<file path="src/rtl/phase_stage_sequencer.sv">
// Multicycle stage sequencer driven by the one-hot five-phase bus.
// Issues registered one-cycle stage strobes, retries MEM on later rotations, counts retires.
module phase_stage_sequencer #(
  parameter int CNT_W   = 16,
  parameter int STALL_W = 8
) (
  input  logic               CLK,
  input  logic               RST,
  input  logic [4:0]         Phases,
  input  logic               MemReady,
  input  logic               Halt,
  output logic               IfEn,
  output logic               IdEn,
  output logic               ExEn,
  output logic               MemEn,
  output logic               WbEn,
  output logic [CNT_W-1:0]   InstrCount,
  output logic [STALL_W-1:0] StallCount,
  output logic               PhaseErr,
  output logic               Halted
);

  typedef enum logic [1:0] {SYNC, RUN, MEMWAIT, HALTED} state_t;

  state_t     state;
  logic [2:0] stg;
  logic       prev_valid;
  logic [2:0] prev_idx;
  logic [4:0] stb;

  logic [2:0] idx;
  logic [2:0] succ;
  logic       legal;

  always_comb begin
    idx = 3'd0;
    for (int i = 0; i < 5; i++)
      if (Phases[i]) idx = 3'(i);
    succ  = (prev_idx == 3'd4) ? 3'd0 : prev_idx + 3'd1;
    // The first one-hot value after an invalidation is accepted without a successor check.
    legal = $onehot(Phases) && (!prev_valid || idx == succ);
  end

  assign {WbEn, MemEn, ExEn, IdEn, IfEn} = stb;

  always_ff @(posedge CLK) begin
    if (RST) begin
      state      <= SYNC;
      stg        <= 3'd0;
      prev_valid <= 1'b0;
      prev_idx   <= 3'd0;
      stb        <= '0;
      InstrCount <= '0;
      StallCount <= '0;
      PhaseErr   <= 1'b0;
      Halted     <= 1'b0;
    end else begin
      // NOTE: all state here uses non-blocking assignments so every branch reads
      // the pre-edge values; the default clear below is what makes strobes one cycle wide.
      stb <= '0;
      if (state != HALTED) begin
        if (!legal) begin
          PhaseErr   <= 1'b1;
          state      <= SYNC;
          prev_valid <= 1'b0;
        end else begin
          prev_valid <= 1'b1;
          prev_idx   <= idx;
          unique case (state)
            SYNC: begin
              if (idx == 3'd0) begin
                stb   <= 5'b00001;
                stg   <= 3'd1;
                state <= RUN;
              end
            end
            RUN: begin
              if (idx == stg) begin
                if (stg == 3'd3 && !MemReady) begin
                  if (StallCount != '1) StallCount <= StallCount + 1'b1;
                  state <= MEMWAIT;
                end else begin
                  stb <= 5'b00001 << stg;
                  if (stg == 3'd4) begin
                    InstrCount <= InstrCount + 1'b1;
                    stg        <= 3'd0;
                    if (Halt) begin
                      state  <= HALTED;
                      Halted <= 1'b1;
                    end
                  end else begin
                    stg <= stg + 3'd1;
                  end
                end
              end
            end
            MEMWAIT: begin
              // Halt is not looked at here; only the WB sample can stop the sequencer.
              if (idx == 3'd3) begin
                if (MemReady) begin
                  stb   <= 5'b01000;
                  stg   <= 3'd4;
                  state <= RUN;
                end else if (StallCount != '1) begin
                  StallCount <= StallCount + 1'b1;
                end
              end
            end
            default: ;
          endcase
        end
      end
    end
  end

endmodule

</file>
<file path="config.mk">
export PLATFORM = asap7
export DESIGN_NAME = phase_stage_sequencer
export DESIGN_NICKNAME = d
export VERILOG_FILES = /design/src/rtl/phase_stage_sequencer.sv
export SDC_FILE = /design/constraint.sdc
export NUM_CORES = 1
export LEC_CHECK = 0
export BUFFER_PORTS_ARGS = -buffer_cell BUFx2_ASAP7_75t_R
export CAP_MARGIN = 20
export CORE_MARGIN = 3
export CORE_UTILIZATION = 55
export CORNER = TC
export CTS_BUF_LIST = BUFx8_ASAP7_75t_R
export DETAILED_ROUTE_END_ITERATION = 8
export PLACE_DENSITY = 0.78
export RECOVER_POWER = 25
export SLEW_MARGIN = 20
export SYNTH_ARGS = -nofsm -noshare
export SYNTH_HDL_FRONTEND = slang
export SYNTH_SLANG_ARGS = --single-unit
</file>
<file path="constraint.sdc">
# times in ps, capacitances in fF
create_clock -name CLK -period 435 [get_ports CLK]
set_input_delay 87 -clock CLK [delete_from_list [all_inputs] [get_ports CLK]]
set_output_delay 87 -clock CLK [all_outputs]
set_load 10 [all_outputs]
</file>
==> results of run 1 <==
## sequential cells by signal (all words and copies together), names as in the netlist
signal	flops
state	2
stb	5
prev_idx	3
PhaseErr	1
stg	3
StallCount	8
Halted	1
prev_valid	1
InstrCount	16
## how the worst max path moves through the flow
stage / start / end / slack (ps) / cells after the start
after detailed placement: Phases[0] / InstrCount[3] / 6 / 10
after floorplan: Phases[0] / StallCount[1] / 45 / 9
after global routing: Phases[0] / InstrCount[3] / 53 / 10
final: Phases[0] / InstrCount[3] / 62 / 10
after CTS: Phases[0] / InstrCount[3] / 63 / 10
after global placement: Phases[0] / InstrCount[3] / 12 / 10
## cells by family after synthesis
family | synth area share [%]
AO/OA/AOI/OAI | 23.4
XOR/XNOR | 2.21
adder cells (fa/ha/maj) | 0.543
buffers and inverters | 9.78
flip-flops | 31.0
AND/OR/NAND/NOR | 33.1
## power by group through the flow
stage	combinational (mW)	sequential, mW	clock, mW
finish	0.0296	0.113	0.0812
floorplan	0.0267	0.115	0
global placement	0.0290	0.117	0
CTS	0.0295	0.113	0.0819
global route	0.0308	0.113	0.0856
detailed placement	0.0294	0.117	0
## layer usage
layer | part of all wire (%) | up-vias | track usage [%]
M1 | - | 1179 | -
M3 | 46 | 199 | 8.65
M2 | 38 | 1536 | 10.3
M5 | 3.1 | 0 | 1.10
M6 | 0 | 0 | 0
M7 | 0 | - | 0
M4 | 13 | 30 | 2.29
## placed cells by master (no fill, tap or decap), types with 2 or more instances in the layout
cell                  count
AO21x1_ASAP7_75t_R       21
XNOR2x1_ASAP7_75t_R       2
BUFx8_ASAP7_75t_R         5
NAND2x1_ASAP7_75t_R      19
OR3x1_ASAP7_75t_R        15
AND2x2_ASAP7_75t_R        9
AO32x1_ASAP7_75t_R        3
OAI21x1_ASAP7_75t_R      10
AOI21x1_ASAP7_75t_R      12
XOR2x2_ASAP7_75t_R        2
NOR2x1_ASAP7_75t_R       18
AND5x1_ASAP7_75t_R        4
AOI221x1_ASAP7_75t_R      2
OA21x2_ASAP7_75t_R       18
DFFHQNx1_ASAP7_75t_R     40
BUFx2_ASAP7_75t_R        39
AND4x1_ASAP7_75t_R       10
AO221x1_ASAP7_75t_R       2
INVx1_ASAP7_75t_R        45
INVx2_ASAP7_75t_R         2
OA211x2_ASAP7_75t_R       9
OR2x2_ASAP7_75t_R         8
OR4x1_ASAP7_75t_R        13
BUFx3_ASAP7_75t_R         8
AND3x1_ASAP7_75t_R       24
NOR3x1_ASAP7_75t_R        4
NAND3x1_ASAP7_75t_R       2
## metrics by stage
step,cell area (sq um),hold WS [ps],util [%]
2_1_floorplan,37.6,52.1,-
3_3_place_gp,41.2,54.1,64.2
3_5_place_dp,41.2,54.5,64.2
4_1_cts,42.3,54.5,65.9
5_1_grt,42.3,57.6,65.9
6_report,42.3,53.9,65.9
## worst reg2reg max path, delay by kind of cell (launching register included)
family           cells  stage delay (ps)
AND/OR/NAND/NOR      4              196
AO/OA/AOI/OAI        2               44
flip-flops           1               80
XOR/XNOR             1               39
## layout make-up
type	instances	area [sq um]
flip-flops and latches	40	11.7
clock buffers	5	0.875
well taps	58	1.69
fillers	391	21.9
multi-input cells	216	22.2
repair buffers	48	3.69
clock inverters	3	0.219
inverters	45	1.97
==> results.rst, run 1 <==
.. list-table::
   :header-rows: 1

   * - Metric
     - Value
   * - CTS H-Tree Depth
     - 2
   * - Setup repair after global routing missed its margin
     - false
   * - Critical Path, Cell by Cell
     - BUFx2 -> FAx1 -> AO21x1 -> OA21x2 -> OR3x1 -> INVx1 -> AND5x1 -> BUFx3 -> AND4x1 -> OA21x2
   * - Flip-flop cell with the highest count after synthesis
     - DFFHQNx1_ASAP7_75t_R
   * - Most frequent cell on the critical path
     - OA21x2_ASAP7_75t_R
   * - Pin count of the biggest net entering global routing
     - 29
   * - Measured slew at the worst slew-check pin
     - 95.2 ps
   * - Number of top-level design ports
     - 40
   * - Estimated wirelength of the detail-placed design
     - ~610 um
   * - Worst skew pair latency
     - a little under 50 ps
   * - Run status
     - finished, final reports clean
   * - Critical path data required time
     - between 400 and 500 ps
   * - Portion of total power attributed to combinational logic
     - a little over an eighth
   * - Power Total
     - around 0.22 mW
   * - Number of cell instances on the worst register-to-register path
     - 7
   * - Area of the mapped netlist
     - ~38 sq um
   * - Peak Freq
     - around 2700 MHz
   * - Nature of the critical path endpoint
     - flip-flop
   * - Worst slew margin relative to its limit
     - about 70%
   * - Overall die area
     - between 200 and 250 sq um
   * - Kind of critical path
     - in -> reg
   * - Synth unique cells
     - 35
   * - CTS clock-pin slew for the worst setup and hold paths
     - roughly 17 ps
   * - Net switching fraction of the power
     - a little over a quarter
   * - Fraction of final layout cells with drive strength greater than 1
     - a little under a third
   * - Final sum of negative setup slack
     - 0 ps
   * - # rows
     - 29
   * - Final critical-path required period
     - about 370 ps
   * - Final routed wirelength across all metal layers
     - a little under 800 um
   * - Instance count after placement with tap cells included
     - roughly 400
   * - Die W
     - between 10 and 15 um
   * - Number of storage elements in the synthesis netlist
     - 40
   * - Final slew viol count
     - 0
   * - Resized Gates After CTS
     - 0
   * - Number of input and output port buffers inserted
     - 39
   * - Post-route antenna net violation count
     - 0
   * - Number of max-capacitance violations reported
     - 0
   * - PD cells
     - between 5000 and 6000 mW/mm^2
   * - Total routing resource utilization after global routing
     - 4.60%
   * - Slowest stage delay, CP
     - about 51 ps
   * - Root Driver
     - BUFx8_ASAP7_75t_R
   * - Post-route clock period utilization
     - a little under nine tenths
   * - Buffers inserted during post-CTS setup optimization
     - 0
   * - Total gr overflow
     - 0
   * - Number of synthesis warnings
     - 1
   * - Fin. Hold Viols
     - 0
   * - Source of the worst hold timing path
     - PhaseErr
   * - Synthesized netlist cell count
     - 322
   * - Detailed Route Iter0 Violations
     - a little over 80
   * - Number of buffers on the longest clock path
     - 2
   * - Cts-stage hold buffer count
     - 0
   * - Pre-Repair DR Iteration Count
     - 4
   * - Routed wire length on M4
     - slightly above 100 um
   * - Worst Setup Slack, final
     - roughly 60 ps
   * - Sequential group share of total power
     - between 50% and 60%
   * - Internal cell power
     - about 0.16 mW
   * - Cell accounting for the most synthesized area
     - DFFHQNx1_ASAP7_75t_R
   * - Area growth from synthesis to layout
     - 12.7%
   * - Clock share of power
     - 36.2%
   * - Top-count cell post-synth
     - INVx1_ASAP7_75t_R
   * - Endpoint of the worst register-to-register path
     - InstrCount[9]
   * - Top post-synthesis cells by area
     - DFFHQNx1_ASAP7_75t_R, AND3x1_ASAP7_75t_R, INVx1_ASAP7_75t_R
   * - Routed len/inst
     - 1.91 um
   * - Register-to-register setup slack
     - between 60 and 70 ps
   * - Wire length of the first global-routing pass
     - 1290 um
   * - DRT M2 WL
     - ~300 um
   * - Sequential element share of the synthesized area
     - around 31%
   * - Dominant delay contributor by cell family on the critical path
     - simple AND/OR/NAND/NOR gates
   * - Cell with the biggest individual delay on the critical path
     - FAx1_ASAP7_75t_R
   * - Layout Cells excl Fill
     - roughly 420
   * - Via count of the routed design
     - between 2000 and 3000
   * - Leakage component of the power
     - approximately 40 nW
   * - Vias in the first global route
     - 2706
   * - Height of the chip
     - 14.3 um
   * - TritonCTS buffer count
     - 5
   * - Weighted congestion reported at the end of routability-driven placement
     - ~0.56
   * - # nets final
     - approximately 370
   * - Initial Utilization
     - between 50% and 60%
   * - Nature of the critical path startpoint
     - primary input
   * - Count of clock tree sinks
     - 40
   * - Total buffers and inverters traversed by the critical path
     - 3
   * - Setup-violating endpoint count in the final report
     - 0
   * - M3 wirelength from detailed routing
     - 364 um
   * - Peak supply drop
     - 2.33 mV
   * - Cell types with the highest counts after synthesis
     - INVx1_ASAP7_75t_R, DFFHQNx1_ASAP7_75t_R, AND3x1_ASAP7_75t_R
   * - Share of synthesized flip-flops with an asynchronous set or reset
     - 0%
   * - Number of nets in the synthesized netlist
     - ~330
   * - Clock tree from TritonCTS
     - done
   * - Setup slack at placement
     - slightly above 6 ps
   * - Worst min-delay path category
     - reg -> reg
   * - Drt drc
     - 0
   * - Via density
     - roughly 7.1
   * - Total core area
     - ~64 sq um
   * - Average cell area after synthesis
     - between 0.1 and 0.15 sq um
   * - Critical R2R Launch
     - prev_idx[0]
   * - Data arrival, critical path
     - about 400 ps
   * - Antenna diodes
     - 0
   * - Highest net fanout along the worst path
     - 9
   * - Share of the synthesized area in the top cell type
     - 31.0%
   * - Hold Crit Depth
     - 1
   * - Switching power summed over all nets
     - a little under 0.06 mW
   * - Endpoint, Worst Hold
     - PhaseErr
   * - Worst Skew
     - roughly 2.6 ps
No activity file was read; power rests on OpenSTA's default activity.
==> run 2, diff against run 1 <==
Settings changed: CTS_CLUSTER_SIZE set to 40.
Clock period 435 ps to 480 ps, I/O delays scaled along.
==> run 2 against run 1 <==
Clock skew increased by 0.13 ps. Sequential cell count unchanged. Cell count decreased by 1.4%. Wire length decreased by 1.9%. Largest cell class unchanged. Highest routed layer unchanged.
==> results.rst, run 2 (synthesis results as in run 1) <==
.. list-table::
   :header-rows: 1

   * - Metric
     - Value
   * - Post-route design area
     - ~42 sq um
   * - Routed len/inst
     - between 1.5 and 2 um
   * - Nature of the critical path endpoint
     - flip-flop
   * - Buffers inserted during post-CTS setup optimization
     - 0
   * - PD cells
     - about 5000 mW/mm^2
   * - Internal cell power
     - roughly 0.15 mW
   * - Peak supply drop
     - about 1.5 mV
   * - Number of filler instances in the final layout
     - between 300 and 400
   * - Register-to-register setup slack
     - 93 ps
   * - Setup repair after global routing missed its margin
     - false
   * - Total buffers and inverters traversed by the critical path
     - 3
   * - Fin. Hold Viols
     - 0
   * - Run status
     - finished, final reports clean
   * - Reg with most FFs
     - InstrCount
   * - Post-route clock period utilization
     - ~85%
   * - Flip-flop count of the largest register after layout
     - 16
   * - Weighted congestion reported at the end of routability-driven placement
     - about 0.54
   * - Worst Setup Slack, final
     - 71.7 ps
   * - Cts-stage hold buffer count
     - 0
   * - TritonCTS buffer count
     - 5
   * - Worst min-delay path category
     - reg -> reg
   * - Initial Utilization
     - between 50% and 60%
   * - Switching power summed over all nets
     - around 0.055 mW
   * - CTS clock-pin slew for the worst setup and hold paths
     - ~16 ps
   * - Worst skew pair latency
     - 48 ps
   * - Pre-Repair DR Iteration Count
     - 4
   * - CTS H-Tree Depth
     - 2
   * - Number of max-capacitance violations reported
     - 0
   * - Portion of total power attributed to combinational logic
     - ~12%
   * - Total core area
     - ~64 sq um
   * - # rows
     - 29
   * - Final critical-path required period
     - between 400 and 500 ps
   * - Fraction of final layout cells with drive strength greater than 1
     - 29.1%
   * - Top flop regs
     - InstrCount x16, StallCount x8, stb x5
   * - Antenna diodes
     - 0
   * - Wire length of the first global-routing pass
     - around 1300 um
   * - Area growth from synthesis to layout
     - 11.5%
   * - Total routing resource utilization after global routing
     - under 10%
   * - Measured slew at the worst slew-check pin
     - 101 ps
   * - Most common cell after layout, fill and taps aside
     - INVx1_ASAP7_75t_R
   * - Post-placement cell area
     - just over 40 sq um
   * - Number of buffers on the longest clock path
     - 2
   * - Via density
     - 7.03
   * - Overall die area
     - a little over 200 sq um
   * - Net switching fraction of the power
     - about a quarter
   * - Count of clock tree sinks
     - 40
   * - Sequential group share of total power
     - between 40% and 50%
   * - Nature of the critical path startpoint
     - primary input
   * - Setup slack at placement
     - between 20 and 25 ps
   * - Clock share of power
     - around 40%
   * - Slowest stage delay, CP
     - approximately 68 ps
   * - Final routed wirelength across all metal layers
     - about 800 um
   * - Vias in the first global route
     - ~2600
   * - Kind of critical path
     - in -> reg
   * - Height of the chip
     - 14.3 um
   * - Pin count of the biggest net entering global routing
     - 29
   * - Peak Freq
     - ~2400 MHz
   * - Power Total
     - between 0.2 and 0.25 mW
   * - Critical path data required time
     - 524 ps
   * - Data arrival, critical path
     - ~450 ps
   * - Highest net fanout along the worst path
     - 9
   * - Clock tree from TritonCTS
     - done
   * - Dominant delay contributor by cell family on the critical path
     - simple AND/OR/NAND/NOR gates
   * - Post-route antenna net violation count
     - 0
   * - Resized Gates After CTS
     - 0
   * - Leakage component of the power
     - ~39 nW
   * - Setup-violating endpoint count in the final report
     - 0
   * - Drt drc
     - 0
   * - Worst Skew
     - between 2 and 3 ps
   * - Number of input and output port buffers inserted
     - 39
   * - Number of top-level design ports
     - 40
   * - Root Driver
     - BUFx8_ASAP7_75t_R
   * - Cell with the biggest individual delay on the critical path
     - AND5x1_ASAP7_75t_R
   * - # nets final
     - between 300 and 400
   * - Die W
     - 14.3 um
   * - Final sum of negative setup slack
     - 0 ps
   * - Critical Path, Cell by Cell
     - BUFx2 -> FAx1 -> AO21x1 -> OA21x2 -> OR3x1 -> INVx1 -> AND5x1 -> BUFx3 -> XNOR2x2 -> AND2x2
   * - Leading cell types in the layout, fill and taps excluded
     - INVx1_ASAP7_75t_R, DFFHQNx1_ASAP7_75t_R, BUFx2_ASAP7_75t_R, AND3x1_ASAP7_75t_R, AO21x1_ASAP7_75t_R
   * - Total gr overflow
     - 0
   * - Estimated wirelength of the detail-placed design
     - ~610 um
   * - Worst slew margin relative to its limit
     - between 60% and 70%
   * - Detailed Route Iter0 Violations
     - 45
   * - Via count of the routed design
     - ~2900
   * - Final slew viol count
     - 0
run 2: changes by cell type in the layout (fill, tap and decap cells not counted):
cell                delta
BUFx8_ASAP7_75t_R      +1
BUFx3_ASAP7_75t_R      -5
BUFx6f_ASAP7_75t_R     -1
INVx2_ASAP7_75t_R      -2
INVx3_ASAP7_75t_R      +1
run 2: stage by stage:
step	hold slack (ps)	cells	util (%)
finish	53.8	409	65.2
global route	56.2	409	65.2
CTS	54.5	409	65.2
detailed placement	54.5	401	63.3
global placement	53.7	401	63.3
floorplan	52.1	322	-
run 2: layer usage:
metal | global-route usage (%) | vias to the layer above | wire length, um | share of wire, %
M1 | - | 1169 | - | -
M2 | 10.7 | 1510 | 306 | 39
M3 | 8.16 | 174 | 345 | 44
M4 | 2.12 | 24 | 101 | 13
M5 | 1.19 | 0 | 25 | 3.2
M6 | 0 | 0 | 0 | 0
M7 | 0 | - | 0 | 0
run 2: cell type report:
cell class / count / area, sq um / area share (%)
Timing Repair Buffer: 42 / 3.11 / 7.41
Inverter: 45 / 1.97 / 4.70
Tap cell: 58 / 1.69 / 4.04
Clock inverter: 2 / 0.175 / 0.418
Multi-Input combinational cell: 216 / 22.2 / 53.1
Sequential cell: 40 / 11.7 / 27.8
Clock buffer: 6 / 1.05 / 2.51
run 2: final timing paths:
| kind | startpoint | end | depth (start not counted) |
|---|---|---|---|
| worst max-delay path | Phases[1] | InstrCount[0] | 10 |
| worst min-delay path | PhaseErr | PhaseErr | 1 |
| worst max register to register | prev_idx[2] | InstrCount[0] | 8 |
| worst min register to register | PhaseErr | PhaseErr | 1 |
run 2: power groups by stage:
| stage | Sequential, mW | Clock, mW | Combinational [mW] |
|---|---|---|---|
| 5_1_grt | 0.103 | 0.0850 | 0.0264 |
| 4_1_cts | 0.103 | 0.0818 | 0.0252 |
| 6_report | 0.103 | 0.0813 | 0.0253 |
| 2_1_floorplan | 0.105 | 0 | 0.0242 |
| 3_3_place_gp | 0.106 | 0 | 0.0249 |
| 3_5_place_dp | 0.106 | 0 | 0.0251 |
==> run 3, diff against run 2 <==
Settings changed: GPL_TIMING_DRIVEN set to 0.
==> run 3 against run 2 <==
Cell area rose by 2.9%. Total power down 1.3%. Combinational power grew 13%. Clock skew hardly changed. Critical path type unchanged.
==> results.rst, run 3 (synthesis results as in run 1) <==
.. list-table::
   :header-rows: 1

   * - Metric
     - Value
   * - Run status
     - finished, final reports clean
   * - Most frequent cell on the critical path
     - OA21x2_ASAP7_75t_R
   * - Fraction of final layout cells with drive strength greater than 1
     - about a third
   * - Final core utilization
     - around 67%
   * - Leading cell types in the layout, fill and taps excluded
     - BUFx2_ASAP7_75t_R, INVx1_ASAP7_75t_R, DFFHQNx1_ASAP7_75t_R, AND3x1_ASAP7_75t_R, AO21x1_ASAP7_75t_R
   * - Peak supply drop
     - ~1.8 mV
   * - Flip-flop count of the largest register after layout
     - 16
   * - Vias in the first global route
     - 2706
   * - Post-route clock period utilization
     - a little over four fifths
   * - Worst slew margin relative to its limit
     - 80.1%
   * - Total routing resource utilization after global routing
     - 4.62%
   * - Kind of critical path
     - in -> reg
   * - Worst min-delay path category
     - reg -> reg
   * - Worst Skew
     - 2.76 ps
   * - Via density
     - between 6 and 7
   * - Post-placement cell area
     - about 42 sq um
   * - Area growth from synthesis to layout
     - 14.7%
   * - Final critical-path required period
     - slightly above 400 ps
   * - Root Driver
     - BUFx8_ASAP7_75t_R
   * - Number of max-capacitance violations reported
     - 0
   * - CTS H-Tree Depth
     - 2
   * - # nets final
     - 376
   * - Estimated wirelength of the detail-placed design
     - 648 um
   * - Instance count after placement with tap cells included
     - 417
   * - Number of top-level design ports
     - 40
   * - Data arrival, critical path
     - roughly 440 ps
   * - Number of buffers on the longest clock path
     - 2
   * - Weighted congestion reported at the end of routability-driven placement
     - 0.553
   * - Reg with most FFs
     - InstrCount
   * - Total gr overflow
     - 0
   * - Multi-input combinational cell area
     - 22.2 sq um
   * - Count of clock tree sinks
     - 40
   * - Storage element area
     - around 12 sq um
   * - Dominant delay contributor by cell family on the critical path
     - simple AND/OR/NAND/NOR gates
   * - Final sum of negative setup slack
     - 0 ps
   * - Worst Setup Slack, final
     - between 70 and 80 ps
   * - Resized Gates After CTS
     - 0
   * - Post-route design area
     - between 40 and 50 sq um
   * - Initial Utilization
     - between 50% and 60%
   * - Clock tree from TritonCTS
     - done
   * - Nature of the critical path startpoint
     - primary input
   * - Pre-Repair DR Iteration Count
     - 4
   * - Fin. Hold Viols
     - 0
   * - Leakage component of the power
     - about 41 nW
   * - Die W
     - 14.3 um
   * - Post-route antenna net violation count
     - 0
   * - Routed len/inst
     - between 1.5 and 2 um
   * - Final slew viol count
     - 0
   * - Setup repair after global routing missed its margin
     - false
   * - Nature of the critical path endpoint
     - flip-flop
   * - Total core area
     - between 60 and 70 sq um
   * - Pin count of the biggest net entering global routing
     - 15
   * - Overall die area
     - 203 sq um
   * - Drt drc
     - 0
   * - Number of filler instances in the final layout
     - between 300 and 400
   * - Setup-violating endpoint count in the final report
     - 0
   * - Peak Freq
     - approximately 2500 MHz
   * - Most common cell after layout, fill and taps aside
     - BUFx2_ASAP7_75t_R
   * - Measured slew at the worst slew-check pin
     - roughly 64 ps
   * - Top flop regs
     - InstrCount x16, StallCount x8, stb x5
   * - CTS clock-pin slew for the worst setup and hold paths
     - around 17 ps
   * - Cell with the biggest individual delay on the critical path
     - FAx1_ASAP7_75t_R
   * - PD cells
     - 4790 mW/mm^2
   * - Number of input and output port buffers inserted
     - 37
   * - Slowest stage delay, CP
     - 54 ps
   * - Critical Path, Cell by Cell
     - BUFx2 -> FAx1 -> AO21x1 -> OA21x2 -> OR3x1 -> NOR2x1 -> AND4x2 -> BUFx3 -> AND3x1 -> OA21x2
   * - Total buffers and inverters traversed by the critical path
     - 2
   * - Final routed wirelength across all metal layers
     - 792 um
   * - Setup slack at placement
     - around 21 ps
   * - Height of the chip
     - 14.3 um
   * - Worst skew pair latency
     - about 48 ps
   * - Cts-stage hold buffer count
     - 0
   * - Buffers inserted during post-CTS setup optimization
     - 0
   * - Highest net fanout along the worst path
     - 10
   * - # rows
     - 29
   * - Via count of the routed design
     - a little under 3000
   * - Layout Cells excl Fill
     - between 400 and 500
   * - Antenna diodes
     - 0
   * - Wire length of the first global-routing pass
     - about 1300 um
   * - TritonCTS buffer count
     - 5
   * - Critical path data required time
     - between 500 and 600 ps
   * - Detailed Route Iter0 Violations
     - between 100 and 150
-- run 3: cell types whose count changed in the layout (fill, tap and decap cells not counted), sizes merged --
cell | previous run | this run
BUF | 48 | 63
INV | 47 | 48
-- run 3: layout make-up --
type / instances / share of cell area (%)
Buffer: 21 / 3.96
Clock buffer: 5 / 2.03
Clock inverter: 3 / 0.643
Inverter: 45 / 4.57
Multi-Input combinational cell: 216 / 51.6
Sequential cell: 40 / 27.1
Tap cell: 58 / 3.92
Timing Repair Buffer: 37 / 6.26
-- run 3: worst paths after layout --
| check | startpoint | slack, ps | depth (start not counted) | to |
|---|---|---|---|---|
| worst min register to register | PhaseErr | 55 | 1 | PhaseErr |
| worst max register to register | InstrCount[0] | 113 | 7 | InstrCount[15] |
| worst max-delay path | Phases[1] | 73 | 10 | StallCount[1] |
| worst min-delay path | PhaseErr | 55 | 1 | PhaseErr |
-- run 3: report_power, final --
group	internal [mW]	switching, mW
combinational	0.0112	0.0175
clock	0.0389	0.0376
sequential	0.100	0.000862
-- run 3: metrics by stage --
| stage | hold WS (ps) | total power [mW] |
|---|---|---|
| floorplan | 52.1 | 0.129 |
| global placement | 53.5 | 0.133 |
| detailed placement | 55.4 | 0.133 |
| CTS | 55.5 | 0.207 |
| global route | 57.0 | 0.211 |
| finish | 54.5 | 0.206 |
-- run 3: per-layer routing --
| metal | global-route usage [%] | wire (um) | vias to the layer above |
|---|---|---|---|
| M1 | - | - | 1199 |
| M2 | 10.3 | 304 | 1543 |
| M3 | 9.05 | 375 | 197 |
| M4 | 2.18 | 97 | 32 |
| M5 | 0.750 | 14 | 0 |
| M6 | 0 | 0 | 0 |
| M7 | 0 | 0 | - |
-- run 3: worst reg2reg max path, stage by stage, from the launching register on --
cell                  delay (ps)
DFFHQNx1_ASAP7_75t_R          72
OR5x1_ASAP7_75t_R             63
OR3x1_ASAP7_75t_R             47
OR2x6_ASAP7_75t_R             36
OR3x1_ASAP7_75t_R             41
OR4x1_ASAP7_75t_R             53
OAI21x1_ASAP7_75t_R           16
AND3x2_ASAP7_75t_R            29
